$ cat config.mk
export PLATFORM = ihp-sg13g2
export DESIGN_NAME = event_counter_display
export DESIGN_NICKNAME = d
export VERILOG_FILES = /design/src/rtl/event_counter_display.sv
export SDC_FILE = /design/constraint.sdc
export NUM_CORES = 1
export LEC_CHECK = 0
export ABC_CLOCK_PERIOD_IN_PS = 3200
export BUFFER_PORTS_ARGS = -buffer_cell sg13g2_buf_4
export CORE_MARGIN = 35
export CORE_UTILIZATION = 53
export DETAILED_ROUTE_END_ITERATION = 8
export GPL_TIMING_DRIVEN = 1
export PLACE_DENSITY = 0.73
export SLEW_MARGIN = 20
export SYNTH_ARGS = -nofsm -noshare
export SYNTH_HDL_FRONTEND = slang
export SYNTH_SLANG_ARGS = --single-unit
$ cat constraint.sdc
create_clock -name clk -period 3.2 [get_ports clk]
set_input_delay 0.32 -clock clk [delete_from_list [all_inputs] [get_ports clk]]
set_output_delay 0.32 -clock clk [all_outputs]
set_load 0.05 [all_outputs]
$ cat src/rtl/event_counter_display.sv
// Debounced push-button event counter with a multiplexed active-low 7-segment hex display.
// Optional macro LEADING_ZERO_BLANK_EN blanks digits above the most-significant nonzero digit.
module event_counter_display #(
  parameter int DIGITS          = 4,
  parameter int DEBOUNCE_CYCLES = 1000000,
  parameter int REFRESH_CYCLES  = 100000,
  parameter int SATURATE        = 0
) (
  input  logic                  clk,
  input  logic                  reset,
  input  logic                  in,
  input  logic                  dir,
  input  logic                  clear,
  output logic [4*DIGITS-1:0]   count,
  output logic [7:0]            seg,
  output logic [DIGITS-1:0]     an,
  output logic                  overflow
);

  localparam int W    = 4 * DIGITS;
  localparam int DB_W = $clog2(DEBOUNCE_CYCLES + 1);
  localparam int RF_W = $clog2(REFRESH_CYCLES + 1);
  localparam int IX_W = (DIGITS > 1) ? $clog2(DIGITS) : 1;

  localparam logic [W-1:0]      ALL_ONES = '1;
  localparam logic [DB_W-1:0]   DB_LAST  = DB_W'(DEBOUNCE_CYCLES - 1);
  localparam logic [RF_W-1:0]   RF_LAST  = RF_W'(REFRESH_CYCLES - 1);
  localparam logic [IX_W-1:0]   IX_LAST  = IX_W'(DIGITS - 1);
  localparam logic [DIGITS-1:0] AN_RST   = ~DIGITS'(1);

  logic            sync1_q, sync1_d, sync2_q, sync2_d;
  logic            deb_q, deb_d, deb_prev_q, deb_prev_d, event_q, event_d;
  logic [DB_W-1:0] db_cnt_q, db_cnt_d;
  logic [RF_W-1:0] rf_cnt_q, rf_cnt_d;
  logic [IX_W-1:0] idx_q, idx_d;
  logic [W-1:0]    count_q, count_d;
  logic            overflow_q, overflow_d;
  logic [7:0]      seg_q, seg_d;
  logic [DIGITS-1:0] an_q, an_d;
  logic [3:0]      nib;
  logic            at_max, at_min;

  function automatic logic [7:0] hex_glyph(input logic [3:0] v);
    case (v)
      4'h0:    hex_glyph = 8'b00000011;
      4'h1:    hex_glyph = 8'b10011111;
      4'h2:    hex_glyph = 8'b00100101;
      4'h3:    hex_glyph = 8'b00001101;
      4'h4:    hex_glyph = 8'b10011001;
      4'h5:    hex_glyph = 8'b01001001;
      4'h6:    hex_glyph = 8'b01000001;
      4'h7:    hex_glyph = 8'b00011111;
      4'h8:    hex_glyph = 8'b00000001;
      4'h9:    hex_glyph = 8'b00001001;
      4'hA:    hex_glyph = 8'b00010001;
      4'hB:    hex_glyph = 8'b11000001;
      4'hC:    hex_glyph = 8'b01100011;
      4'hD:    hex_glyph = 8'b10000101;
      4'hE:    hex_glyph = 8'b01100001;
      default: hex_glyph = 8'b01110001;
    endcase
  endfunction

  always_comb begin
    sync1_d    = in;
    sync2_d    = sync1_q;
    deb_d      = deb_q;
    db_cnt_d   = '0;
    deb_prev_d = deb_q;
    event_d    = deb_q & ~deb_prev_q;
    count_d    = count_q;
    overflow_d = 1'b0;
    rf_cnt_d   = rf_cnt_q + RF_W'(1);
    idx_d      = idx_q;
    at_max     = (count_q == ALL_ONES);
    at_min     = (count_q == '0);

    // Stability run only advances while the synchronized input disagrees with the accepted level.
    if (sync2_q != deb_q) begin
      if (db_cnt_q == DB_LAST) begin
        deb_d = sync2_q;
      end else begin
        db_cnt_d = db_cnt_q + DB_W'(1);
      end
    end

    if (clear) begin
      count_d = '0;
    end else if (event_q) begin
      if (dir) begin
        overflow_d = at_max;
        if (!(SATURATE != 0 && at_max)) count_d = count_q + W'(1);
      end else begin
        overflow_d = at_min;
        if (!(SATURATE != 0 && at_min)) count_d = count_q - W'(1);
      end
    end

    if (rf_cnt_q == RF_LAST) begin
      rf_cnt_d = '0;
      idx_d    = (idx_q == IX_LAST) ? '0 : idx_q + IX_W'(1);
    end

    // Display registers track the next count/index so seg and an always agree with count.
    nib   = 4'(count_d >> (4 * idx_d));
    seg_d = hex_glyph(nib);
`ifdef LEADING_ZERO_BLANK_EN
    if (idx_d != '0 && (count_d >> (4 * idx_d)) == '0) seg_d = 8'hFF;
`else
`endif
    an_d = ~(DIGITS'(1) << idx_d);
  end

  always_ff @(posedge clk or negedge reset) begin
    if (!reset) begin
      sync1_q    <= 1'b0;
      sync2_q    <= 1'b0;
      deb_q      <= 1'b0;
      deb_prev_q <= 1'b0;
      event_q    <= 1'b0;
      db_cnt_q   <= '0;
      rf_cnt_q   <= '0;
      idx_q      <= '0;
      count_q    <= '0;
      overflow_q <= 1'b0;
      seg_q      <= 8'b00000011;
      an_q       <= AN_RST;
    end else begin
      sync1_q    <= sync1_d;
      sync2_q    <= sync2_d;
      deb_q      <= deb_d;
      deb_prev_q <= deb_prev_d;
      event_q    <= event_d;
      db_cnt_q   <= db_cnt_d;
      rf_cnt_q   <= rf_cnt_d;
      idx_q      <= idx_d;
      count_q    <= count_d;
      overflow_q <= overflow_d;
      seg_q      <= seg_d;
      an_q       <= an_d;
    end
  end

  assign count    = count_q;
  assign overflow = overflow_q;
  assign seg      = seg_q;
  assign an       = an_q;

endmodule

# Yosys cells after proc, flatten, opt, wreduce, memory -nomap -nowiden
# Memories as Yosys holds them, arrays and structs flattened. A register that Yosys moved wholly into a read port is not among the register bits.
# Index checks and enable logic that the tools add are counted.
# Widths: inputs -> output; s select.
[word_totals]
register_bits = 73
mem_bits_ro = 112
inputBits = 5
output_inout_bits = 29
wordCells = 42
n_memories = 1
[mem_list]
columns = ["name", "words", "width", "read_ports", "rd_clocked_by_memory_dff", "wr", "line", "rtl"]
rows = [
  ["(no name shown)", 16, 7, 1, 1, 0, "44", "case (v)"],
]
[op_classes]
n_addsub = 5
eq_ne = 5
shift = 2
n_mux = 11
n_bitwise = 3
reduce_logical = 3
[op_table]
columns = ["operator", "count"]
rows = [
  ["$mux 16", 3],
  ["$mux 20", 2],
  ["$add 20x1->20 const B", 1],
  ["$eq 20x20->1 const B", 1],
  ["$add 17x1->17 const B", 1],
  ["$eq 17x17->1 const B", 1],
  ["$mux 17", 1],
  ["$add 16x1->16 const B", 1],
  ["$eq 16x16->1 const B", 1],
  ["$logic_not 16->1", 1],
  ["$shr 16x4->4", 1],
  ["$sub 16x1->16 const B", 1],
  ["$mux 2", 2],
  ["$not 4->4", 1],
  ["$shl 1x2->4 const A", 1],
  ["$mux 1", 3],
  ["$add 2x1->2 const B", 1],
  ["$eq 2x2->1 const B", 1],
  ["$reduce_and 2->1", 1],
  ["$and 1x1->1", 1],
  ["$logic_not 1->1", 1],
  ["$ne 1x1->1", 1],
  ["$not 1->1", 1],
]

# Depth between registers and ports, before layout
# Gate-level depths: netlist of run 1.
[depth]
depth_word = 5
ltp_mapped = 12

# Least setup slack after synthesis of run 1
# OpenSTA, ideal clock, no wires.
[synth_timing]
path_type = "register to register"
start = "reg count_q[4] (netlist: count[4])"
end = "reg seg_q[4] (netlist: seg[4])"
setup_ps = 132
arrival_time_ps = 1733
t_required_ps = 3068
slack_ps = 1336
path_stages_with_launch = 12
period_less_slack_ps = 1864
cell_sequence = "dfrbpq_1 -> buf_4 -> and3_2 -> a22oi_1 -> a21o_1 -> mux2_1 -> mux2_1 -> a21o_1 -> a22oi_1 -> buf_4 -> nand2b_1 -> nand4_1"
[synth_via]
elab_chain_cells = 5
elab_cells_between_ends = 6
[synth_rtl]
columns = ["element", "line", "rtl"]
rows = [
  ["start: declaration", "36", "logic [W-1:0] count_q, count_d;"],
  ["start signal: assignment", "137", "count_q <= count_d;"],
  ["$sub 16x1->16 / $add 16x1->16 (equally long branches)", "95, 92", ""],
  ["$mux 16", "90", "if (dir) begin"],
  ["$mux 16 *", "89", "end else if (event_q) begin"],
  ["$mux 16 *", "87", "if (clear) begin"],
  ["$shr 16x4->4 *", "105", "nib = 4'(count_d >> (4 * idx_d));"],
  ["end: declaration", "38", "logic [7:0] seg_q, seg_d;"],
]
# Mark *: on every way between the ends. The rest lies on a longest branch, timed or not.
# A chain may end at the register's enable or synchronous reset.

# Worst setup path after layout of run 1
[layout_timing]
start = "reg rf_cnt_q[0]"
end = "reg seg_q[4] (netlist: seg[4])"
[layout_via]
elab_chain_cells = 3
[layout_rtl]
columns = ["element", "line", "rtl"]
rows = [
  ["start: declaration", "34", "logic [RF_W-1:0] rf_cnt_q, rf_cnt_d;"],
  ["start signal: assignment", "135", "rf_cnt_q <= rf_cnt_d;"],
  ["$eq 17x17->1", "99", "if (rf_cnt_q == RF_LAST) begin"],
  ["$mux 2", "99", ""],
  ["$shr 16x4->4", "105", ""],
]
# Every way passes these cells.

==> key figures, run 1 <==
Job
  • Max-Cap Viols: 0

Power and ir drop
  • Power density over the cells: 229 nW/um2
  • Switching Fraction: 0.142
  • Seq pwr share: 0.648
  • Clk network pwr share: 0.333
  • Internal power: 1.61 mW
  • Lkg Pwr: 412 nW
  • Pwr Total: 1.88 mW
  • Share of total power in combinational logic: 0.019
  • Switch Pwr: 0.268 mW
  • Max VDD drop: 2.24 mV

Routing
  • Wire length on Metal2: 7240 um
  • WL/cell: 25.9 um
  • Routed Antenna Nets: 0
  • Routed Metal4 length: 654 um
  • Via count: 3347
  • Iter 0 DRT Violations: 205
  • Metal3 wire length: 5170 um
  • DRT Pass-1 Iters: 4
  • Final WL: 13100 um
  • DR DRC count: 0
  • Vias/cell: 6.63

Synth
  • Ranking of synthesized cells by area: dfrbpq_1 46%, nor2_1 5.3%, xnor2_1 5.1%, xor2_1 3.4%, buf_8 3.4%
  • Sequential fraction of the synthesis area: 0.461
  • Yosys warning total: 2
  • Synth area leader: dfrbpq_1
  • Post-synthesis cell type count: 40
  • Top cell type's share of synthesized area: 0.461
  • Synth Cell Area: 7640 um2
  • Synth Net Count: 455
  • Syn avg cell area: 17.0 um2
  • Seq cells post-synth: 72
  • Synth Instances: 450
  • Synth Flop Type: dfrbpq_1

Setup path
  • CP startpoint: rf_cnt_q[0]$_DFF_PN0_
  • Setup crit start kind: flip-flop
  • Largest fanout on the critical path: 8
  • Crit end category: flip-flop
  • R2R Path Start: rf_cnt_q[0]$_DFF_PN0_
  • CP Class: reg -> reg
  • Worst EP arrival: 2.45 ns
  • Data required time of the worst path: 3.40 ns

Finish
  • Layout Nets: 504
  • Fin util: 0.583
  • FILL cells: 738
  • Fraction of layout cells with a size suffix above 1: 0.135
  • Area growth from synthesis to layout: 7.33%
  • Finished Layout Cells: 505
  • # diodes: 0

Global routing
  • Number of global-route vias before repair: 3196
  • Pin count of the biggest net entering global routing: 17
  • Global-route wire length before repair: 20300 um
  • Total GRT Usage: 0.0481
  • GR Overflow Total: 0
  • Initial antenna violation count: 0

CTS
  • Post-CTS resize count: 0
  • Clock Pin Slew Worst Setup and Hold Paths: 0.03 ns
  • CTS tree: built
  • Hold-fix buffers at CTS: 0
  • Root Driver: buf_4
  • # Post-CTS Setup Buffers: 0
  • H-tree lvl count: 4
  • Sink Count: 72
  • Clk Latency, worst-skew pair: 0.33 ns
  • CTS Buf Count: 17
  • Clock tree buffer depth: 2

Placement
  • Dpl cells: 480
  • Post-DP HPWL: 10200 um
  • Input/output buffers: 32
  • RD Place Congestion: 0.506

Timing
  • Min Hold Slack: 0.0777 ns
  • Worst slew pin tran: 0.328 ns
  • Max Freq: 444 MHz
  • Sum of negative setup slack: 0 ns
  • RSZ-0062 raised after global routing: false
  • Max-fanout violation count: 1
  • Layout Skew: 0.00361 ns
  • Final setup fails: 0
  • Max-slew headroom: 0.869
  • Final Hold Fails: 0
  • Final worst path period share: 0.704
  • Slew Limit Fails: 0
  • Period minus WS final: 2.25 ns

Floorplan
  • Core area: 14100 um2
  • Initial core utilization: 0.544
  • Chip width: 190 um
  • Die Area: 36100 um2
  • Boundary Pins: 34
  • Site row count: 31
  • Die Y: 190 um
  • Tap cells: 0

Run status
  • Failing checks: max-fanout violations
  • Status: finished, violations left

Hold path
  • Hold Path Origin: in
  • Min-delay worst type: in -> reg
==> cells in the mapped netlist, types with 3 or more instances <==
| cell | instances |
|---|---|
| buf_2 | 6 |
| and3_2 | 3 |
| and2_1 | 12 |
| buf_1 | 9 |
| and4_1 | 9 |
| nor2_1 | 56 |
| or3_1 | 3 |
| buf_4 | 8 |
| mux2_1 | 11 |
| nand4_1 | 13 |
| nand2b_1 | 6 |
| dfrbpq_1 | 72 |
| xnor2_1 | 27 |
| buf_8 | 11 |
| a21oi_1 | 14 |
| nor2b_1 | 6 |
| or4_1 | 6 |
| nor4_1 | 12 |
| o21ai_1 | 15 |
| or2_1 | 5 |
| a21o_1 | 7 |
| nor3_1 | 10 |
| nor2_2 | 4 |
| inv_1 | 23 |
| nand3_1 | 24 |
| nor4_2 | 4 |
| a22oi_1 | 9 |
| xor2_1 | 18 |
| nand2_1 | 27 |
| a221oi_1 | 6 |
==> through the flow <==
| stage | setup slack (ns) | cell area [um2] |
|---|---|---|
| final | 0.949 | 8200 |
| after global placement | 1.04 | 7770 |
| after floorplan | 1.34 | 7640 |
| after CTS | 0.960 | 8200 |
| after detailed placement | 0.977 | 7770 |
| after global routing | 0.757 | 8200 |
==> placed cells by master, fill, tap and decap left out, drive strengths merged, types with 16 or more instances in the layout <==
cell type	count
buf	83
dfrbpq	72
inv	32
nand2	27
nand3	24
nor2	60
nor4	16
xnor2	27
xor2	18
==> critical path, stage by stage, from the launching register on <==
cell and delay [ns]:
dfrbpq_1 0.22, and4_1 0.20, and2_1 0.16, and3_2 0.19
buf_1 0.14, buf_1 0.14, buf_1 0.18, nor2_1 0.08
a221oi_1 0.22, or4_1 0.23, and2_2 0.15, nand3_1 0.13
nand4_1 0.08
==> cell families after synthesis <==
logic type / Yosys count / share of synthesized area
AO/OA/AOI/OAI: 52 / 0.0721
XOR/XNOR: 45 / 0.0855
buffers and inverters: 60 / 0.0940
flip-flops: 72 / 0.461
multiplexers: 11 / 0.0261
other: 1 / 0.000949
AND/OR/NAND/NOR: 209 / 0.260
==> state kept, by name, indices dropped and copies added (netlist names) <==
| name | flops |
|---|---|
| rf_cnt_q | 17 |
| db_cnt_q | 20 |
| deb_prev_d | 1 |
| idx_q | 2 |
| event_q | 1 |
| overflow | 1 |
| sync2_q | 1 |
| count | 16 |
| an | 4 |
| deb_prev_q | 1 |
| seg | 7 |
| sync1_q | 1 |
==> final timing paths <==
check	endpoint	slack, ns	cells after the start
worst max-delay path	seg[4]$_DFF_PN0_	0.95	12
worst min-delay path	sync1_q$_DFF_PN0_	0.08	1
worst max register to register	seg[4]$_DFF_PN0_	0.95	12
worst min register to register	sync2_q$_DFF_PN0_	0.20	0
max in group asynchronous	overflow$_DFF_PN0_	2.32	4
min in group asynchronous	rf_cnt_q[0]$_DFF_PN0_	0.19	1
==> power by group through the flow <==
stage	Clock [mW]	Sequential, mW	Combinational (mW)
2_1_floorplan	0	1.23	0.0186
5_1_grt	0.671	1.22	0.0392
3_5_place_dp	0	1.23	0.0359
4_1_cts	0.635	1.22	0.0359
6_report	0.625	1.22	0.0353
3_3_place_gp	0	1.23	0.0350
==> per-layer routing <==
layer | part of all wire | global-route usage
Metal4 | 0.050 | 0.00132
Metal3 | 0.39 | 0.0682
Metal2 | 0.55 | 0.129
Metal5 | 0.0018 | 0
==> final cells by class <==
class / count / area, um2 / area share
clock inverters: 8 / 43.5 / 0.00531
inverters: 24 / 132 / 0.0161
multi-input cells: 317 / 3390 / 0.413
flip-flops and latches: 72 / 3530 / 0.430
repair buffers: 66 / 711 / 0.0867
tie cells: 1 / 7.26 / 0.000885
clock buffers: 17 / 392 / 0.0478
Power figures use the tool's default switching activity.
==> inputs of run 2 (changes only) <==
ABC_CLOCK_PERIOD_IN_PS = 1820   (was 3200)
PLACE_DENSITY = 0.76   (was 0.73)
clock period = 1.82 ns   (was 3.2 ns; I/O delays follow)
==> key figures, run 2 (synthesized netlist as in run 1, its figures left out) <==
Run status
  • Failing checks: max-fanout violations, negative setup slack
  • Status: finished, violations left

Power and ir drop
  • Share of total power in combinational logic: 0.020
  • Lkg Pwr: 385 nW
  • Internal power: 2.87 mW
  • Power density over the cells: 382 nW/um2
  • Switch Pwr: 0.495 mW
  • Max VDD drop: 4.58 mV
  • Switching Fraction: 0.147
  • Seq pwr share: 0.637
  • Pwr Total: 3.36 mW
  • Clk network pwr share: 0.343

Setup path
  • Worst R2R Setup Slack: -0.06 ns
  • Top delay family on crit path: simple AND/OR/NAND/NOR gates
  • Critical path's slowest cell: dfrbpq_1
  • Crit end category: flip-flop
  • Worst EP arrival: 2.09 ns
  • R2R cell count: 13
  • Setup crit start kind: flip-flop
  • WP buf/inv: 4
  • CP Class: reg -> reg
  • Cell-by-cell trace of the critical path: nor4_2 > buf_2 > nand4_1 > buf_2 > nor2_2 > or3_1 > nand3_1 > a221oi_1 > buf_2 > buf_1 > and2_2 > nand3_1 > nand4_1
  • R2R Path Start: count[3]$_DFF_PN0_
  • Worst path most repeated cell: buf_2
  • Largest fanout on the critical path: 5
  • CP max stage delay: 0.21 ns
  • R2r endpoint: seg[4]$_DFF_PN0_
  • Data required time of the worst path: 2.03 ns

Floorplan
  • Chip width: 190 um
  • Initial core utilization: 0.544
  • Boundary Pins: 34
  • Tap cells: 0
  • Site row count: 31
  • Die Area: 36100 um2
  • Die Y: 190 um
  • Core area: 14100 um2

Global routing
  • Initial antenna violation count: 0
  • Global-route wire length before repair: 21300 um
  • Number of global-route vias before repair: 3415
  • Total GRT Usage: 0.0498
  • Pin count of the biggest net entering global routing: 17
  • GR Overflow Total: 0

Routing
  • DR DRC count: 0
  • Final WL: 14000 um
  • Vias/cell: 6.39
  • Iter 0 DRT Violations: 178
  • WL/cell: 24.8 um
  • DRT Pass-1 Iters: 4
  • Via count: 3611
  • Routed Antenna Nets: 0

Finish
  • Fraction of layout cells with a size suffix above 1: 0.193
  • Number of flip-flops under the largest register name: 20
  • Fin area: 8790 um2
  • Leading cell types in the layout, fill and taps excluded: 74 x buf_1, 64 x dfrbpq_1, 56 x nor2_1
  • Area growth from synthesis to layout: 15.0%
  • Multi-input combinational cell area: 3470 um2
  • Layout Nets: 559
  • Most flops, register: db_cnt_q
  • Sequential Area: 3540 um2
  • Most common cell after layout, fill and taps aside: buf_1
  • FILL cells: 703
  • # diodes: 0

Hold path
  • Min-delay worst type: in -> async

Timing
  • Max-slew headroom: 0.890
  • Slew Limit Fails: 0
  • Max Freq: 532 MHz
  • Worst slew pin tran: 0.276 ns
  • Max-fanout violation count: 1
  • Final Hold Fails: 0
  • Final setup fails: 4
  • Final worst path period share: 1.03
  • Final worst slack: -0.0602 ns
  • Layout Skew: 0.00573 ns
  • RSZ-0062 raised after global routing: true
  • Period minus WS final: 1.88 ns

CTS
  • CTS Buf Count: 17
  • CTS tree: built
  • Sink Count: 72
  • Clk Latency, worst-skew pair: 0.33 ns
  • Clock Pin Slew Worst Setup and Hold Paths: 0.03 ns
  • Root Driver: buf_4
  • Clock tree buffer depth: 2
  • H-tree lvl count: 4

Placement
  • RD Place Congestion: 0.492
  • Placed cell areas: 8000 um2
  • Post-DP HPWL: 10300 um
  • Input/output buffers: 32

Job
  • Max-Cap Viols: 0
[run 2: timing repair]
item	CTS	global route
endpoints found under the setup margin	2	12
hold buffers	1	0
setup buffers	3	24
cloned	0	0
pin swaps	0	35
endpoints found under the hold margin	1	0
resized for setup	1	24
[run 2: area by class of cell]
class / instances / share of cell area
flip-flops and latches: 72 / 0.403
multi-input cells: 317 / 0.395
repair buffers: 121 / 0.133
clock buffers: 22 / 0.0487
inverters: 24 / 0.0151
clock inverters: 8 / 0.00495
tie cells: 1 / 0.000826
[run 2: worst reg2reg max path, stage by stage (launching register included)]
cell and delay [ns]:
dfrbpq_1 0.21, nor4_2 0.17, buf_2 0.13, nand4_1 0.13
buf_2 0.13, nor2_2 0.06, or3_1 0.09, nand3_1 0.11
a221oi_1 0.19, buf_2 0.14, buf_1 0.10, and2_2 0.14
nand3_1 0.10, nand4_1 0.07
[run 2: metal layers]
metal	global-route usage	vias to the layer above	wire length (um)
Metal1	-	1807	-
Metal2	0.131	1679	7570
Metal3	0.0739	125	5810
Metal4	0	0	607
Metal5	0	-	0
[run 2: worst max-delay path by stage]
stage | from | endpoint | slack (ns) | depth (start not counted)
CTS | count[1]$_DFF_PN0_ | seg[6]$_DFF_PN0_ | 0.01 | 9
floorplan | count[3]$_DFF_PN0_ | seg[4]$_DFF_PN0_ | -0.007 | 11
finish | count[3]$_DFF_PN0_ | seg[4]$_DFF_PN0_ | -0.06 | 13
detailed placement | rf_cnt_q[2]$_DFF_PN0_ | seg[6]$_DFF_PN0_ | -0.004 | 10
global route | count[3]$_DFF_PN0_ | seg[4]$_DFF_PN0_ | -0.14 | 13
global placement | rf_cnt_q[2]$_DFF_PN0_ | seg[1]$_DFF_PN1_ | 0.06 | 12
[run 2: power groups by stage]
stage          clock network, mW  registers [mW]  logic, mW
4_1_cts                     1.17            2.14     0.0672
3_3_place_gp                   0            2.16     0.0639
2_1_floorplan                  0            2.16     0.0327
5_1_grt                     1.25            2.14     0.0747
3_5_place_dp                   0            2.16     0.0657
6_report                    1.15            2.14     0.0675
[run 2: per-stage QoR]
stage          TNS [ns]  hold WS, ns  cells  setup slack (ns)  utilization
6_report         -0.203       0.0361    565           -0.0602        0.625
5_1_grt          -0.758      0.00954    565            -0.143        0.625
4_1_cts               0       0.0267    541           0.00953        0.605
3_5_place_dp   -0.00385        0.188    507          -0.00385        0.569
3_3_place_gp          0        0.186    507            0.0612        0.569
2_1_floorplan  -0.00710        0.184    450          -0.00710            -
==> inputs of run 3 (changes only) <==
CORE_MARGIN = 20   (was 35)
SLEW_MARGIN = default   (was 20)
==> key figures, run 3 (synthesized netlist as in run 1, its figures left out) <==
CTS
  • CTS tree: built
  • CTS Buf Count: 17
  • H-tree lvl count: 4
  • Root Driver: buf_4
  • Clock tree buffer depth: 2
  • Clock Pin Slew Worst Setup and Hold Paths: 0.03 ns
  • Sink Count: 72
  • Clk Latency, worst-skew pair: 0.33 ns

Power and ir drop
  • Switch Pwr: 0.488 mW
  • Internal power: 2.88 mW
  • Lkg Pwr: 379 nW
  • Clk network pwr share: 0.344
  • Seq pwr share: 0.636
  • Max VDD drop: 4.42 mV
  • Switching Fraction: 0.145
  • Share of total power in combinational logic: 0.020
  • Power density over the cells: 380 nW/um2

Finish
  • Fraction of layout cells with a size suffix above 1: 0.176
  • Fin util: 0.633
  • Area growth from synthesis to layout: 15.9%
  • Most common cell after layout, fill and taps aside: buf_1
  • FILL cells: 689
  • # diodes: 0
  • Leading cell types in the layout, fill and taps excluded: 92 x buf_1, 62 x dfrbpq_1, 54 x nor2_1
  • Number of flip-flops under the largest register name: 20
  • Most flops, register: db_cnt_q
  • Layout Nets: 567

Setup path
  • R2R cell count: 10
  • Crit end category: flip-flop
  • Data required time of the worst path: 2.04 ns
  • R2r endpoint: seg[2]$_DFF_PN0_
  • Largest fanout on the critical path: 8
  • R2R Path Start: count[9]$_DFF_PN0_
  • Worst R2R Setup Slack: -0.03 ns
  • CP startpoint: count[9]$_DFF_PN0_
  • Worst EP arrival: 2.06 ns
  • Setup crit start kind: flip-flop
  • CP Class: reg -> reg
  • CP Capture Point: seg[2]$_DFF_PN0_

Floorplan
  • Boundary Pins: 34
  • Core area: 14000 um2
  • Tap cells: 0
  • Chip width: 160 um
  • Initial core utilization: 0.546
  • Site row count: 31
  • Die Area: 25600 um2
  • Die Y: 160 um

Global routing
  • GR Overflow Total: 0
  • Global-route wire length before repair: 21100 um
  • Number of global-route vias before repair: 3506
  • Total GRT Usage: 0.0701
  • Initial antenna violation count: 0
  • Pin count of the biggest net entering global routing: 17

Placement
  • RD Place Congestion: 0.495
  • Post-DP HPWL: 9840 um
  • Input/output buffers: 32
  • Post-Place Worst Slack: -0.0288 ns

Timing
  • RSZ-0062 raised after global routing: true
  • Period minus WS final: 1.85 ns
  • Max-fanout violation count: 1
  • Worst slew pin tran: 0.267 ns
  • Final Hold Fails: 0
  • Layout Skew: 0.00389 ns
  • Max Freq: 541 MHz
  • Slew Limit Fails: 0
  • Final worst slack: -0.0280 ns
  • Final setup fails: 4
  • Max-slew headroom: 0.893
  • Final worst path period share: 1.02

Routing
  • Final WL: 13400 um
  • DR DRC count: 0
  • Vias/cell: 6.21
  • WL/cell: 23.3 um
  • DRT Pass-1 Iters: 4
  • Iter 0 DRT Violations: 312
  • Routed Antenna Nets: 0
  • Via count: 3573

Run status
  • Failing checks: max-fanout violations, negative setup slack
  • Status: finished, violations left

Hold path
  • Min-delay worst type: in -> async

Job
  • Max-Cap Viols: 0
run 3: worst min path at each step:
stage	from	to	slack [ns]	cells after the start
after CTS	reset	rf_cnt_q[12]$_DFF_PN0_	0.02	1
after floorplan	sync1_q$_DFF_PN0_	sync2_q$_DFF_PN0_	0.18	0
after global routing	reset	rf_cnt_q[12]$_DFF_PN0_	0.02	1
after detailed placement	sync1_q$_DFF_PN0_	sync2_q$_DFF_PN0_	0.19	0
final	reset	rf_cnt_q[12]$_DFF_PN0_	0.04	1
after global placement	sync1_q$_DFF_PN0_	sync2_q$_DFF_PN0_	0.19	0
run 3: worst max-delay path, cell delays in order, from the launching register on:
cell      delay, ns
dfrbpq_2       0.23
or4_1          0.27
nor4_2         0.17
a21oi_2        0.13
mux2_1         0.17
a221oi_1       0.25
or4_1          0.18
buf_4          0.12
a21oi_2        0.06
o21ai_1        0.10
nand2_1        0.07
run 3: through the flow:
step / cell area (um2) / hold WS [ns] / TNS, ns / power [mW] / cells
3_3_place_gp: 8010 / 0.185 / 0 / 2.23 / 512
4_1_cts: 8540 / 0.0244 / -0.00436 / 3.38 / 546
3_5_place_dp: 8010 / 0.191 / -0.0385 / 2.23 / 512
2_1_floorplan: 7650 / 0.184 / -0.00710 / 2.20 / 450
6_report: 8860 / 0.0426 / -0.0614 / 3.37 / 575
5_1_grt: 8860 / 0.0172 / -1.01 / 3.46 / 575
run 3: per-layer routing:
metal   up-vias  wire length, um  part of all wire  track usage
Metal4        0              562             0.042      0.00124
Metal5        -                0                 0            0
Metal1     1832                -                 -            -
Metal3       87             5340              0.40       0.0993
Metal2     1654             7500              0.56        0.191
run 3: timing repair:
action	in CTS	in global routing
hold endpoints to repair	1	0
setup buffers	1	31
pin swaps	0	35
cloned	0	0
hold buffers	1	0
endpoints found under the setup margin	6	12
resized for setup	3	25
run 3: area by class of cell:
type / instances / area, um2 / area share
Multi-Input combinational cell: 317 / 3460 / 0.391
Inverter: 24 / 132 / 0.0149
Clock inverter: 8 / 43.5 / 0.00491
Tie cell: 1 / 7.26 / 0.000819
Clock buffer: 24 / 443 / 0.0500
Timing Repair Buffer: 129 / 1230 / 0.139
Sequential cell: 72 / 3550 / 0.400
run 3: power groups by stage:
stage	combinational [mW]	clock (mW)	sequential [mW]
floorplan	0.0327	0	2.16
global placement	0.0637	0	2.16
detailed placement	0.0653	0	2.16
CTS	0.0673	1.18	2.14
global route	0.0750	1.25	2.14
finish	0.0681	1.16	2.14
